==> src/rtl/mux_scan_pkg.sv <==
// Shared constants and state type for the scan controller and its data bank.
// Latency: n/a (declarations only).
// Backpressure: n/a (declarations only).
package mux_scan_pkg;

    localparam int NUM_CH = 8;
    localparam int SEL_W  = 3;

    typedef enum logic {
        IDLE = 1'b0,
        RUN  = 1'b1
    } state_t;

endpackage

==> src/rtl/reg_bank_8.sv <==
// Eight-word register bank that drives the selector data inputs.
// Latency: a write at an edge is visible on o_d* immediately after that edge.
// Backpressure: none; every write is accepted.
module reg_bank_8
    import mux_scan_pkg::*;
#(
    parameter int N = 4
) (
    input  logic             i_clk,
    input  logic             i_rst_n,
    input  logic             i_we,
    input  logic [SEL_W-1:0] i_waddr,
    input  logic [N-1:0]     i_wdata,
    output logic [N-1:0]     o_d0,
    output logic [N-1:0]     o_d1,
    output logic [N-1:0]     o_d2,
    output logic [N-1:0]     o_d3,
    output logic [N-1:0]     o_d4,
    output logic [N-1:0]     o_d5,
    output logic [N-1:0]     o_d6,
    output logic [N-1:0]     o_d7
);

    logic [N-1:0] r_mem [NUM_CH];

    // Single write port; the whole bank clears on reset.
    always_ff @(posedge i_clk or negedge i_rst_n) begin
        if (!i_rst_n) begin
            for (int k = 0; k < NUM_CH; k++) begin
                r_mem[k] <= '0;
            end
        end else if (i_we) begin
            r_mem[i_waddr] <= i_wdata;
        end
    end

    assign o_d0 = r_mem[0];
    assign o_d1 = r_mem[1];
    assign o_d2 = r_mem[2];
    assign o_d3 = r_mem[3];
    assign o_d4 = r_mem[4];
    assign o_d5 = r_mem[5];
    assign o_d6 = r_mem[6];
    assign o_d7 = r_mem[7];

endmodule

==> src/rtl/mux_scan_ctrl.sv <==
// Steps the 8:1 selector through channels 0..7 and captures z_in at the end of each dwell.
// Latency: channel k captured at edge t0+(k+1)*DWELL; sample_valid/done high the following cycle.
// Backpressure: none; samples are one-cycle pulses and must be taken when presented.
module mux_scan_ctrl
    import mux_scan_pkg::*;
#(
    parameter int N     = 4,
    parameter int DWELL = 4
) (
    input  logic             i_clk,
    input  logic             i_rst_n,
    input  logic             i_start,
    input  logic             i_stop,
    input  logic             i_cont,
    input  logic             i_we,
    input  logic [SEL_W-1:0] i_waddr,
    input  logic [N-1:0]     i_wdata,
    output logic [N-1:0]     o_d0,
    output logic [N-1:0]     o_d1,
    output logic [N-1:0]     o_d2,
    output logic [N-1:0]     o_d3,
    output logic [N-1:0]     o_d4,
    output logic [N-1:0]     o_d5,
    output logic [N-1:0]     o_d6,
    output logic [N-1:0]     o_d7,
    output logic [SEL_W-1:0] o_s,
    input  logic [N-1:0]     i_z_in,
    output logic [N-1:0]     o_sample,
    output logic [SEL_W-1:0] o_sample_ch,
    output logic             o_sample_valid,
    output logic             o_busy,
    output logic             o_done
);

    localparam int                CNT_W    = (DWELL > 1) ? $clog2(DWELL) : 1;
    localparam logic [CNT_W-1:0]  CNT_LAST = CNT_W'(DWELL - 1);
    localparam logic [SEL_W-1:0]  CH_LAST  = SEL_W'(NUM_CH - 1);

    state_t           r_state,  w_state_nxt;
    logic [CNT_W-1:0] r_cnt,    w_cnt_nxt;
    logic [SEL_W-1:0] r_s,      w_s_nxt;
    logic [N-1:0]     r_sample, w_sample_nxt;
    logic [SEL_W-1:0] r_ch,     w_ch_nxt;
    logic             r_vld,    w_vld_nxt;
    logic             r_busy,   w_busy_nxt;
    logic             r_done,   w_done_nxt;
    logic             r_cont,   w_cont_nxt;

    reg_bank_8 #(.N(N)) u_bank (
        .i_clk   (i_clk),
        .i_rst_n (i_rst_n),
        .i_we    (i_we),
        .i_waddr (i_waddr),
        .i_wdata (i_wdata),
        .o_d0    (o_d0),
        .o_d1    (o_d1),
        .o_d2    (o_d2),
        .o_d3    (o_d3),
        .o_d4    (o_d4),
        .o_d5    (o_d5),
        .o_d6    (o_d6),
        .o_d7    (o_d7)
    );

    // Register all controller state and outputs.
    always_ff @(posedge i_clk or negedge i_rst_n) begin
        if (!i_rst_n) begin
            r_state  <= IDLE;
            r_cnt    <= '0;
            r_s      <= '0;
            r_sample <= '0;
            r_ch     <= '0;
            r_vld    <= 1'b0;
            r_busy   <= 1'b0;
            r_done   <= 1'b0;
            r_cont   <= 1'b0;
        end else begin
            r_state  <= w_state_nxt;
            r_cnt    <= w_cnt_nxt;
            r_s      <= w_s_nxt;
            r_sample <= w_sample_nxt;
            r_ch     <= w_ch_nxt;
            r_vld    <= w_vld_nxt;
            r_busy   <= w_busy_nxt;
            r_done   <= w_done_nxt;
            r_cont   <= w_cont_nxt;
        end
    end

    // Next state: dwell counting, channel stepping, capture; stop overrides a capture.
    always_comb begin
        w_state_nxt  = r_state;
        w_cnt_nxt    = r_cnt;
        w_s_nxt      = r_s;
        w_sample_nxt = r_sample;
        w_ch_nxt     = r_ch;
        w_vld_nxt    = 1'b0;
        w_busy_nxt   = r_busy;
        w_done_nxt   = 1'b0;
        w_cont_nxt   = r_cont;
        case (r_state)
            IDLE: begin
                w_cnt_nxt  = '0;
                w_s_nxt    = '0;
                w_busy_nxt = 1'b0;
                if (i_start && !i_stop) begin
                    w_state_nxt = RUN;
                    w_busy_nxt  = 1'b1;
                    w_cont_nxt  = i_cont;
                end
            end
            RUN: begin
                if (i_stop) begin
                    w_state_nxt = IDLE;
                    w_cnt_nxt   = '0;
                    w_s_nxt     = '0;
                    w_busy_nxt  = 1'b0;
                end else if (r_cnt == CNT_LAST) begin
                    // z_in still reflects pre-write bank contents at this edge.
                    w_sample_nxt = i_z_in;
                    w_ch_nxt     = r_s;
                    w_vld_nxt    = 1'b1;
                    w_cnt_nxt    = '0;
                    w_s_nxt      = r_s + 1'b1;
                    if (!r_cont && (r_s == CH_LAST)) begin
                        w_state_nxt = IDLE;
                        w_s_nxt     = '0;
                        w_busy_nxt  = 1'b0;
                        w_done_nxt  = 1'b1;
                    end
                end else begin
                    w_cnt_nxt = r_cnt + 1'b1;
                end
            end
            default: begin
                w_state_nxt = IDLE;
            end
        endcase
    end

    assign o_s            = r_s;
    assign o_sample       = r_sample;
    assign o_sample_ch    = r_ch;
    assign o_sample_valid = r_vld;
    assign o_busy         = r_busy;
    assign o_done         = r_done;

endmodule

==> config.mk <==
export PLATFORM = asap7
export DESIGN_NAME = mux_scan_ctrl
export DESIGN_NICKNAME = d
export VERILOG_FILES = /design/src/rtl/mux_scan_pkg.sv /design/src/rtl/reg_bank_8.sv /design/src/rtl/mux_scan_ctrl.sv
export SDC_FILE = /design/constraint.sdc
export NUM_CORES = 1
export LEC_CHECK = 0
export ABC_AREA = 1
export ABC_CLOCK_PERIOD_IN_PS = 460
export BUFFER_PORTS_ARGS = -buffer_cell BUFx3_ASAP7_75t_R
export CORE_MARGIN = 1
export CORE_UTILIZATION = 59
export CORNER = TC
export CTS_CLUSTER_DIAMETER = 50
export CTS_CLUSTER_SIZE = 12
export DETAILED_ROUTE_END_ITERATION = 12
export GPL_TIMING_DRIVEN = 0
export HOLD_SLACK_MARGIN = 15.0
export PLACE_DENSITY = 0.83
export RECOVER_POWER = 25
export SLEW_MARGIN = 0
export SYNTH_ARGS = -nofsm -noshare
export SYNTH_HDL_FRONTEND = slang
export SYNTH_SLANG_ARGS = --single-unit
==> constraint.sdc <==
# times in ps, capacitances in fF
create_clock -name i_clk -period 460 [get_ports i_clk]
set_clock_uncertainty 15 [all_clocks]
set_input_delay 46 -clock i_clk [delete_from_list [all_inputs] [get_ports i_clk]]
set_output_delay 46 -clock i_clk [all_outputs]
set_load 1 [all_outputs]
# --- Word level (Yosys, flattened, before mapping) ---
# Index checks and enable logic that the tools add are counted.
op_classes:
  add_sub_neg: 2
  order_cmp: 2
  n_eq_ne: 4
  n_mux: 26
  bitwise_logic: 3
  reduce_logical: 8
op_table:
  columns: ["operator", "n"]
  rows:
  - ["bitwise mux 32 bit", 1]
  - ["2-to-1 mux 1 bit", 14]
  - ["demux 4 bit (select 3 bit)", 1]
  - ["2-to-1 mux 3 bit", 3]
  - ["!= test 3 x 2 -> 1 bit (second input constant)", 2]
  - ["case mux 3 bit (2 select lines)", 1]
  - ["greater-or-equal comparator 4 bit (second input constant)", 1]
  - ["< comparator 4 x 1 -> 1 bit (second input constant)", 1]
  - ["2-to-1 mux 2 bit", 2]
  - ["2-to-1 mux 4 bit", 1]
  - ["inverter 3 -> 4 bit", 1]
  - ["case mux 1 bit (2 select lines)", 2]
  - ["case mux 2 bit (2 select lines)", 1]
  - ["AND reduction 2 bit", 2]
  - ["adder 3 x 1 -> 3 bit (second input constant)", 1]
  - ["equality test 3 bit (second input constant)", 1]
  - ["logical AND 1 bit", 3]
  - ["AND reduction 3 bit", 1]
  - ["adder 2 x 1 -> 2 bit (second input constant)", 1]
  - ["equality test 2 bit (second input constant)", 1]
  - ["zero test 1 bit", 2]
  - ["inverter 1 bit", 2]
word_totals:
  regBits: 49
  inputBits: 17
  output_inout_bits: 45
  elab_cells: 62

# --- Longest topological paths before layout ---
# Gate-level depths: netlist of the first run.
depth:
  depth_word: 6
  depth_mapped: 6
  mapped_depth_nobuf: 5

# --- Modules after synthesis ---
# A second synthesis of the first run with hierarchy kept.
unflattened:
  hier_cells: 254
  hier_area_um2: 39.424
modules_own_cells:
  columns: ["mod", "n_inst", "cells_per_inst", "area_per_inst_um2", "seq_area_each_um2"]
  rows:
  - ["reg_bank_8", 1, 178, 27.498, 12.131]
  - ["mux_scan_ctrl", 1, 76, 11.926, 6.444]

# --- Least setup slack after synthesis of the first run ---
# No wires, ideal clock.
synth_path:
  path_type: "reg-to-reg"
  startpoint: "register r_cnt[0]"
  endpoint: "register r_s[1] (netlist: o_s[1])"
  setup_time_ps: 28.2
  t_arrival_ps: 164.9
  required_time_ps: 416.8
  path_slack_ps: 251.9
  stages_incl_launch_ff: 6
  path_buffers: 1
  period_less_slack_ps: 208.1
  cell_sequence: "DFFASRHQNx1 > NOR2x1 > AND2x4 > BUFx12f > NAND2x2 > OAI21x1"
synth_via:
  elab_chain_cells: 2
synth_rtl:
  columns: ["element", "line_no", "source"]
  rows:
  - ["start: declaration", "mux_scan_ctrl.sv:40", "logic [CNT_W-1:0] r_cnt, w_cnt_nxt;"]
  - ["start signal: assignment", "mux_scan_ctrl.sv:79", "r_cnt <= w_cnt_nxt;"]
  - ["equality test 2 bit", "mux_scan_ctrl.sv:118", "end else if (r_cnt == CNT_LAST) begin"]
  - ["!= test 3 x 2 -> 1 bit (no source line)", null, null]
  - ["end signal: assignment", "mux_scan_ctrl.sv:80", "r_s <= w_s_nxt;"]
  - ["end: declaration", "mux_scan_ctrl.sv:41", "logic [SEL_W-1:0] r_s, w_s_nxt;"]
# Every way passes these cells.
# A chain may end at the register's enable or synchronous reset.

# --- Worst setup path after layout of the first run ---
layout_path:
  startpoint: "register r_s[1] (netlist: o_s[1])"
  endpoint: "output o_s[1]"
layout_lines:
  columns: ["element", "line_no", "source"]
  rows:
  - ["end: declaration", "mux_scan_ctrl.sv:26", "output logic [SEL_W-1:0] o_s,"]
# No word-level cell between the ends.

==> run_results.csv, run 1 <==
group,metric,value,unit
outcome,status,"finished clean",
cells_and_area,post_route_cells_drive_above_1_share,33.0,%
sta,finalSetupTns,0,ps
yosys,synth_area,35.8,sq um
drt,wl_m2,231,um
die,die_y,9.79,um
yosys,yosysWarnings,1,
die,rows,28,
drt,route.antenna.remaining_nets,0,
cts,clkTransAtPathRegs,47,ps
grt,grt_util_all_layers,8.41,%
cts,cts_resized,0,
drt,routed-wl-m4,64,um
die,coreArea,58.4,sq um
worst_setup_path,endpoint_kind,"output pin",
sta,hold_viol_final,0,
sta,rsz0062_at_grt,"no",
drt,drt_pre_antenna_iters,2,
drt,via_per_inst,5.50,
yosys,synth_comb_area_leader,"simple AND/OR/NAND/NOR gates",
yosys,synthFlopType,"DFFASRHQNx1",
cts,numCtsBuffers,5,
sta,max-slew-margin-rel,33.1,%
drt,route.m3.wl,309,um
cells_and_area,nets,398,
drt,dr.first_iter.drc_count,50,
sta,drv_slew,0,
yosys,synth_fa_ha_area_share,0,%
yosys,synth_compound_area_share,13.6,%
drt,drc,0,
place,dp_cells,409,
drt,drt-total-wl,633,um
yosys,synth_xor_area_share,0.448,%
grt,grt_pass1_vias,2389,
yosys,ys_ff_latch,49,
sta,final.period_utilization,54.2,%
yosys,synth-simple-area-share,24.5,%
cells_and_area,fin_cells,438,
place,hpwl,469,um
sta,setup_viol,0,
yosys,syn_inst,244,
cts,clock_path_buffers,2,
grt,grt_max_degree,50,
yosys,ys_seq_area_share,51.9,%
die,io_pins,62,
hold_path,hold_class,"input pin to flip-flop",
worst_setup_path,worst_setup_path_start_kind,"flip-flop",
cts,clock_sinks,49,
cts,clock_latency,58,ps
grt,grt_first_pass_wirelength,1.05,mm
cts,cts_root_buf,"BUFx2",
run,cap_violations,0,
die,die_w,9.79,um
worst_setup_path,critPathMaxFanout,4,
yosys,async_reset_ff_share,100,%
drt,wire_per_inst,1.45,um
grt,overflow,0,
power,ir_drop,1.65,mV
sta,worst_pin_slew,214,ps
power,p_per_area,6150,nW/um^2
die,dieArea,95.8,sq um
cts,cts_tree,"built",
die,start_util,61.3,%
cells_and_area,antenna_cells,0,
cts,h-tree-depth,2,
worst_setup_path,r2r_setup_slack,234,ps
worst_setup_path,crit_arrival,188,ps
power,power.leakage,0.0336,uW
place,gp_congestion,0.539,
drt,top_layer_used,"M5",
sta,fmax,4.01,GHz
drt,vias,2411,
place,numPortBuffers,61,
worst_setup_path,cp_data_required_time,399,ps
worst_setup_path,criticalPathCategory,"flip-flop to output pin",
sta,layout_min_cycle_time,249,ps
cells_and_area,area_delta_synth_final,31.5,%
yosys,synth.distinct_cells,23,
yosys,syn_avg_cell_area,0.147,sq um
## metal layers
layer  vias up  GRT usage, %
M4          37          3.81
M7           -             0
M6           0             0
M3         143          16.7
M1         958             -
M5           0          2.79
M2        1273          18.0
## final cells by class
type                            count  area [sq um]
Multi-Input combinational cell    133          13.8
Fill cell                         291          11.3
Tap cell                           56          1.63
Inverter                           58          2.74
Clock inverter                      2         0.160
Clock buffer                        6         0.539
Buffer                              3         0.642
Sequential cell                    49          18.6
Timing Repair Buffer               82          6.85
Tie cell                           49          2.14
## logic make-up after synthesis
family | count (synthesis)
AO/OA/AOI/OAI | 46
AND/OR/NAND/NOR | 86
other | 1
XOR/XNOR | 1
flip-flops | 49
buffers and inverters | 61
## final timing paths
path / endpoint / from / depth (start not counted)
max in group asynchronous: u_bank.o_d4[2] / i_rst_n / 3
max: o_s[1] / o_s[1] / 2
min in group asynchronous: o_busy / i_rst_n / 3
max reg2reg: o_sample[3] / r_cnt[0] / 5
min: u_bank.o_d6[2] / i_waddr[2] / 4
min reg2reg: o_sample[3] / o_sample[3] / 1
## stage by stage
stage	hold WS, ps	power (uW)	cell area, sq um	setup WS, ps	util, %
6_report	17.4	290	47.1	211	80.7
5_1_grt	16.2	299	47.1	201	80.7
4_1_cts	16.6	291	47.1	209	80.7
3_5_place_dp	42.0	228	44.9	241	76.9
3_3_place_gp	40.9	227	44.9	244	76.9
2_1_floorplan	9.84	190	37.9	252	-
## cell usage in the layout (no fill, tap or decap), drive strengths merged
cell type / Yosys / routed
AND2: 5 / 5
AND3: 1 / 1
AO21: 17 / 17
AOI21: 2 / 2
BUF: 3 / 91
DFFASRHQN: 49 / 49
INV: 58 / 60
NAND2: 54 / 54
NAND3: 1 / 1
NOR2: 9 / 9
OAI21: 27 / 27
OR3: 16 / 16
TIEHI: 1 / 49
XOR2: 1 / 1
## flip-flops by register name (all words and copies together) (netlist names)
name	flops
u_bank.o_d1	4
u_bank.o_d4	4
o_done	1
r_state	1
u_bank.o_d7	4
r_cont	1
o_sample	4
o_busy	1
u_bank.o_d2	4
u_bank.o_d5	4
u_bank.o_d3	4
o_sample_ch	3
u_bank.o_d6	4
u_bank.o_d0	4
o_sample_valid	1
o_s	3
r_cnt	2
## cell usage after synthesis (2+ instances only)
cell         instances  area, sq um
INVx1               51         2.23
DFFASRHQNx1         49         18.6
NAND2x1             39         3.41
OAI21x1             27         3.15
AO21x1              16         1.40
OR3x1               16         1.40
NAND2x2             15         2.19
NOR2x1               5        0.437
AND2x2               4        0.350
NOR2x2               4        0.583
INVx2                3        0.175
AOI21x1              2        0.233
BUFx12f              2        0.525
INVx3                2        0.146
## repair_timing
action	CTS	global route
hold buffers	21	0
setup buffers	0	0
endpoints found under the hold margin	75	0
## worst max-delay path, stage by stage (launching register included)
cell	delay [ps]
DFFASRHQNx1	85
INVx1	24
BUFx3	22
## report_power, final
group	switching, uW	internal (uW)
Clock	41.3	20.5
Sequential	8.90	122
Combinational	48.7	48.4
Total	98.8	191
Power figures use the tool's default switching activity.
==> run 2: changes to the inputs <==
- ABC_CLOCK_PERIOD_IN_PS: 460 -> 242
- CORE_UTILIZATION: 59 -> 55
- PLACE_DENSITY: 0.83 -> 0.79
- clock period: 460 -> 242 ps (I/O delays scaled with it)
==> run 2 against run 1 <==
  * Total power up 91%
  * Cell count up 7.8%
  * Global-route usage is 0.30 points higher
  * Hold slack worse by 1.0 ps
  * Clock power up 76%
  * Utilization shrank 1.7 points
  * Die area is 5.8% higher
  * Non-clock buffer count increased by 32
  * Count of clock-buffer cells in the layout decreased by 1
  * Largest power group unchanged
==> run_results.csv, run 2 (same netlist as run 1, synthesis figures left out) <==
group,metric,value,unit
drt,drc,0,
power,sequentialPowerShare,45.0,%
cells_and_area,post_route_cells_drive_above_1_share,38.2,%
grt,grt_max_degree,50,
grt,m4_usage,3.57,%
power,p_per_area,11200,nW/um^2
drt,wire_per_inst,1.42,um
power,total_power,552,uW
grt,grt_pass1_vias,2569,
power,p_comb_share,35.2,%
drt,drt_pre_antenna_iters,2,
grt,grt_first_pass_wirelength,1.13,mm
place,gp_congestion,0.527,
cells_and_area,final_cell_mix,"BUFx3, BUFx2, INVx1, DFFASRHQNx1, TIEHIx1",
worst_setup_path,cpLargestDelayFamily,"flip-flops",
worst_setup_path,crit_slowest_cell,"DFFASRHQNx1",
sta,drv_slew,0,
worst_setup_path,criticalPathCategory,"flip-flop to flip-flop",
worst_setup_path,crit_arrival,265,ps
grt,grt_util_all_layers,8.71,%
place,numPortBuffers,61,
grt,grt.busiest_layer,"M2",
power,internal_power,358,uW
run,cap_violations,0,
die,die_w,10.1,um
sta,final.period_utilization,97.0,%
die,coreArea,62.6,sq um
cts,clock_latency,59,ps
drt,route.antenna.remaining_nets,0,
sta,setup_slack,7.25,ps
die,dieArea,101,sq um
worst_setup_path,max_stage_delay,80,ps
worst_setup_path,endpoint_kind,"flip-flop",
power,clock_power_share,19.8,%
worst_setup_path,critPathMaxFanout,10,
cts,clock_sinks,49,
cts,cts_root_buf,"BUFx2",
grt,overflow,0,
drt,dr.first_iter.drc_count,80,
cts,h-tree-depth,2,
drt,vias,2627,
die,die_y,10.1,um
cells_and_area,antenna_cells,0,
grt,grt_use_m3,17.8,%
place,dp_slack,22.0,ps
power,p_sw,194,uW
sta,rsz0062_at_grt,"no",
cts,numCtsBuffers,5,
power,ir_drop,4.14,mV
die,io_pins,62,
drt,via_per_inst,5.57,
die,start_util,57.2,%
sta,layout_min_cycle_time,235,ps
sta,hold_viol_final,0,
cts,clock_path_buffers,2,
drt,drt-total-wl,668,um
worst_setup_path,worst_setup_path_start_kind,"flip-flop",
worst_setup_path,worstPathBufferInverterCount,2,
cells_and_area,layout_commonest_cell,"BUFx3",
power,power.leakage,0.0364,uW
worst_setup_path,crit_chain,"NOR2x2 -> AND2x4 -> BUFx12f -> NAND2x2 -> OAI21x1 -> BUFx2",
hold_path,hold_class,"input pin to asynchronous set/reset pin",
sta,max-slew-margin-rel,33.8,%
sta,finalSetupTns,0,ps
sta,worst_pin_slew,212,ps
place,hpwl,465,um
outcome,status,"finished clean",
cells_and_area,nets,430,
cts,clkTransAtPathRegs,50,ps
cts,cts_tree,"built",
grt,use_m2,18.7,%
cells_and_area,area_delta_synth_final,38.0,%
die,rows,29,
sta,fmax,4.26,GHz
power,p_sw_share,35.1,%
worst_setup_path,cp_data_required_time,272,ps
sta,setup_viol,0,
[run 2: cell types whose count changed in the layout (fill, tap and decap cells not counted), sizes merged]
cell | previous run | this run
INV | 60 | 61
BUF | 91 | 122
[run 2: area by class of cell]
class	instances	area (sq um)
sequential	49	18.6
multi-input combinational	133	13.8
fill	318	13.2
timing repair buffer	114	9.20
inverter	58	2.74
tie	49	2.14
tap	58	1.69
buffer	3	0.642
clock buffer	5	0.365
clock inverter	3	0.262
[run 2: final timing paths]
kind                           startpoint             end  slack [ps]  depth (start not counted)
max reg2reg                       r_state     o_sample[3]           7                          6
min                               i_rst_n  o_sample_ch[2]          16                          3
max in group asynchronous         i_rst_n  u_bank.o_d3[3]         150                          3
max                               r_state     o_sample[3]           7                          6
min in group i_clk                 i_stop        r_cnt[0]          19                          5
min reg2reg                o_sample_ch[1]  o_sample_ch[1]          39                          1
[run 2: stage by stage]
step,hold WS (ps),utilization [%],area [sq um],std cells
after global routing,18.8,79.0,49.4,472
after CTS,16.2,78.9,49.4,471
final,16.4,79.0,49.4,472
after global placement,31.9,71.8,44.9,411
after floorplan,-12.0,-,37.9,292
after detailed placement,32.5,71.8,44.9,411
[run 2: tightest hold or removal path, cell delays in order]
cell	delay (ps)
BUFx2	13
BUFx2	16
BUFx2	87
[run 2: power groups by stage]
stage | logic, uW | registers [uW] | clock network (uW)
after global routing | 205 | 250 | 117
after detailed placement | 178 | 256 | 0
after floorplan | 107 | 253 | 0
after CTS | 195 | 249 | 110
final | 194 | 248 | 109
after global placement | 177 | 255 | 0
[run 2: timing repair]
| item | CTS | global route |
|---|---|---|
| gates resized for setup | 0 | 0 |
| endpoints found under the hold margin | 97 | 0 |
| setup endpoints to repair | 0 | 1 |
| setup buffers | 0 | 1 |
| hold buffers | 52 | 0 |
[run 2: routing by layer]
layer	wire, um	part of all wire, %	vias to the layer above
M7	0	0	-
M6	0	0	0
M5	25	3.7	0
M4	71	11	35
M3	335	50	160
M2	236	35	1410
M1	-	-	1022
==> run 3: changes to the inputs <==
--- a/config.mk
+++ b/config.mk
@@ -9,4 +9,5 @@
 export ABC_CLOCK_PERIOD_IN_PS = 242
 export BUFFER_PORTS_ARGS = -buffer_cell BUFx3_ASAP7_75t_R
+export CORE_ASPECT_RATIO = 0.8
 export CORE_MARGIN = 1
 export CORE_UTILIZATION = 55
--- a/constraint.sdc
+++ b/constraint.sdc
@@ -4,3 +4,3 @@
 set_input_delay 24.2 -clock i_clk [delete_from_list [all_inputs] [get_ports i_clk]]
 set_output_delay 24.2 -clock i_clk [all_outputs]
-set_load 1 [all_outputs]
+set_load 0.5 [all_outputs]
==> run 3 against run 2 <==
  * Count of clock-buffer cells in the layout is 2 higher
  * First-iteration DRC count rose by 18%
  * Combinational power decreased by 3%
  * Total power decreased by 0.92%
  * Non-clock buffer count decreased by 1
  * Routed wire length grew 2.7%
  * Register-to-register slack barely moved
  * Sequential share of layout area grew 0.20 points
  * Global-route usage down 0.11 points
  * Flip-flop and latch count stayed put
  * Critical path type unchanged
  * Critical endpoint unchanged
  * Highest routed layer unchanged
==> run_results.csv, run 3 (same netlist as run 1, synthesis figures left out) <==
group,metric,value,unit
cts,cts_root_buf,"BUFx2",
cts,cts_tree,"built",
cts,h-tree-depth,2,
place,hpwl,471,um
power,ir_drop,3.32,mV
power,total_power,547,uW
worst_setup_path,critPathMaxFanout,10,
grt,grt_first_pass_wirelength,1.13,mm
cts,clock_latency,56,ps
worst_setup_path,worst_setup_path_start_kind,"flip-flop",
worst_setup_path,endpoint_kind,"flip-flop",
worst_setup_path,crit_arrival,261,ps
sta,final.period_utilization,97.3,%
cells_and_area,final_cell_mix,"BUFx3, BUFx2, INVx1, DFFASRHQNx1, TIEHIx1",
place,numPortBuffers,61,
sta,layout_min_cycle_time,235,ps
die,die_y,9.22,um
sta,max-slew-margin-rel,28.8,%
sta,setup_viol,0,
cts,clkTransAtPathRegs,41,ps
worst_setup_path,cp_data_required_time,267,ps
sta,rsz0062_at_grt,"no",
cells_and_area,nets,429,
drt,route.antenna.remaining_nets,0,
run,cap_violations,0,
sta,hold_viol_final,0,
grt,grt_pass1_vias,2444,
place,gp_congestion,0.541,
cts,clock_path_buffers,2,
die,start_util,56.9,%
cells_and_area,antenna_cells,0,
sta,drv_slew,0,
drt,vias,2652,
worst_setup_path,criticalPathCategory,"flip-flop to flip-flop",
drt,drt-total-wl,686,um
cells_and_area,fin_util,78.1,%
sta,finalSetupTns,0,ps
hold_path,hold_class,"input pin to asynchronous set/reset pin",
drt,wire_per_inst,1.48,um
cells_and_area,post_route_cells_drive_above_1_share,37.9,%
grt,grt_util_all_layers,8.60,%
die,die_w,11.0,um
sta,worst_pin_slew,228,ps
drt,drc,0,
cts,numCtsBuffers,5,
cts,clock_sinks,49,
cts,cts_resized,0,
place,dp_slack,24.2,ps
power,p_per_area,11100,nW/um^2
outcome,status,"finished clean",
drt,drt_pre_antenna_iters,3,
die,dieArea,102,sq um
cells_and_area,area_delta_synth_final,37.3,%
drt,dr.first_iter.drc_count,94,
power,power.leakage,0.0363,uW
grt,grt_max_degree,50,
cells_and_area,layout_commonest_cell,"BUFx3",
sta,fmax,4.25,GHz
die,coreArea,62.9,sq um
die,rows,26,
grt,overflow,0,
die,io_pins,62,
sta,setup_slack,6.64,ps
drt,via_per_inst,5.72,
## run 3: worst paths after layout
path	from	depth (start not counted)	end	slack, ps
min in group i_clk	i_waddr[1]	5	u_bank.o_d6[3]	17
setup / recovery	r_state	6	o_sample[3]	7
hold reg to reg	o_sample_ch[1]	1	o_sample_ch[1]	40
hold / removal	i_rst_n	3	r_state	14
setup reg to reg	r_state	6	o_sample[3]	7
max in group asynchronous	i_rst_n	3	u_bank.o_d7[3]	143
## run 3: stage by stage
| stage | hold slack, ps | instance area (sq um) | std cells |
|---|---|---|---|
| after floorplan | -12.0 | 37.9 | 292 |
| after global placement | 31.9 | 44.8 | 405 |
| after detailed placement | 32.5 | 44.8 | 405 |
| after CTS | 15.5 | 48.9 | 461 |
| after global routing | 15.4 | 49.2 | 464 |
| final | 13.8 | 49.2 | 464 |
## run 3: layout make-up
cell class	instances	area, sq um
inverters	58	2.74
flip-flops and latches	49	18.6
plain buffers	3	0.642
well taps	52	1.52
tie cells	49	2.14
clock buffers	7	0.612
multi-input cells	133	13.8
fillers	333	13.8
repair buffers	113	9.13
## run 3: critical path, stage by stage, from the launching register on
cell         delay, ps
DFFASRHQNx1         77
NOR2x2              28
AND2x4              33
BUFx12f             25
NAND2x2             10
OAI21x1              8
BUFx2               21
## run 3: timing repair
item / CTS / global route
setup endpoints to repair: 0 / 1
hold endpoints to repair: 97 / 4
hold buffers: 49 / 2
setup buffers: 0 / 1
## run 3: where the power goes
part	internal (uW)	switching, uW	total [uW]
combinational	98.4	89.2	188
sequential	232	17.1	249
clock	39.1	71.3	110
total	369	178	547
## run 3: layer usage
layer	global-route usage, %	vias to the layer above	wire (um)
M7	0	-	0
M6	0	0	0
M5	3.55	0	35
M4	3.32	41	81
M3	15.8	176	330
M2	19.9	1416	239
M1	-	1019	-
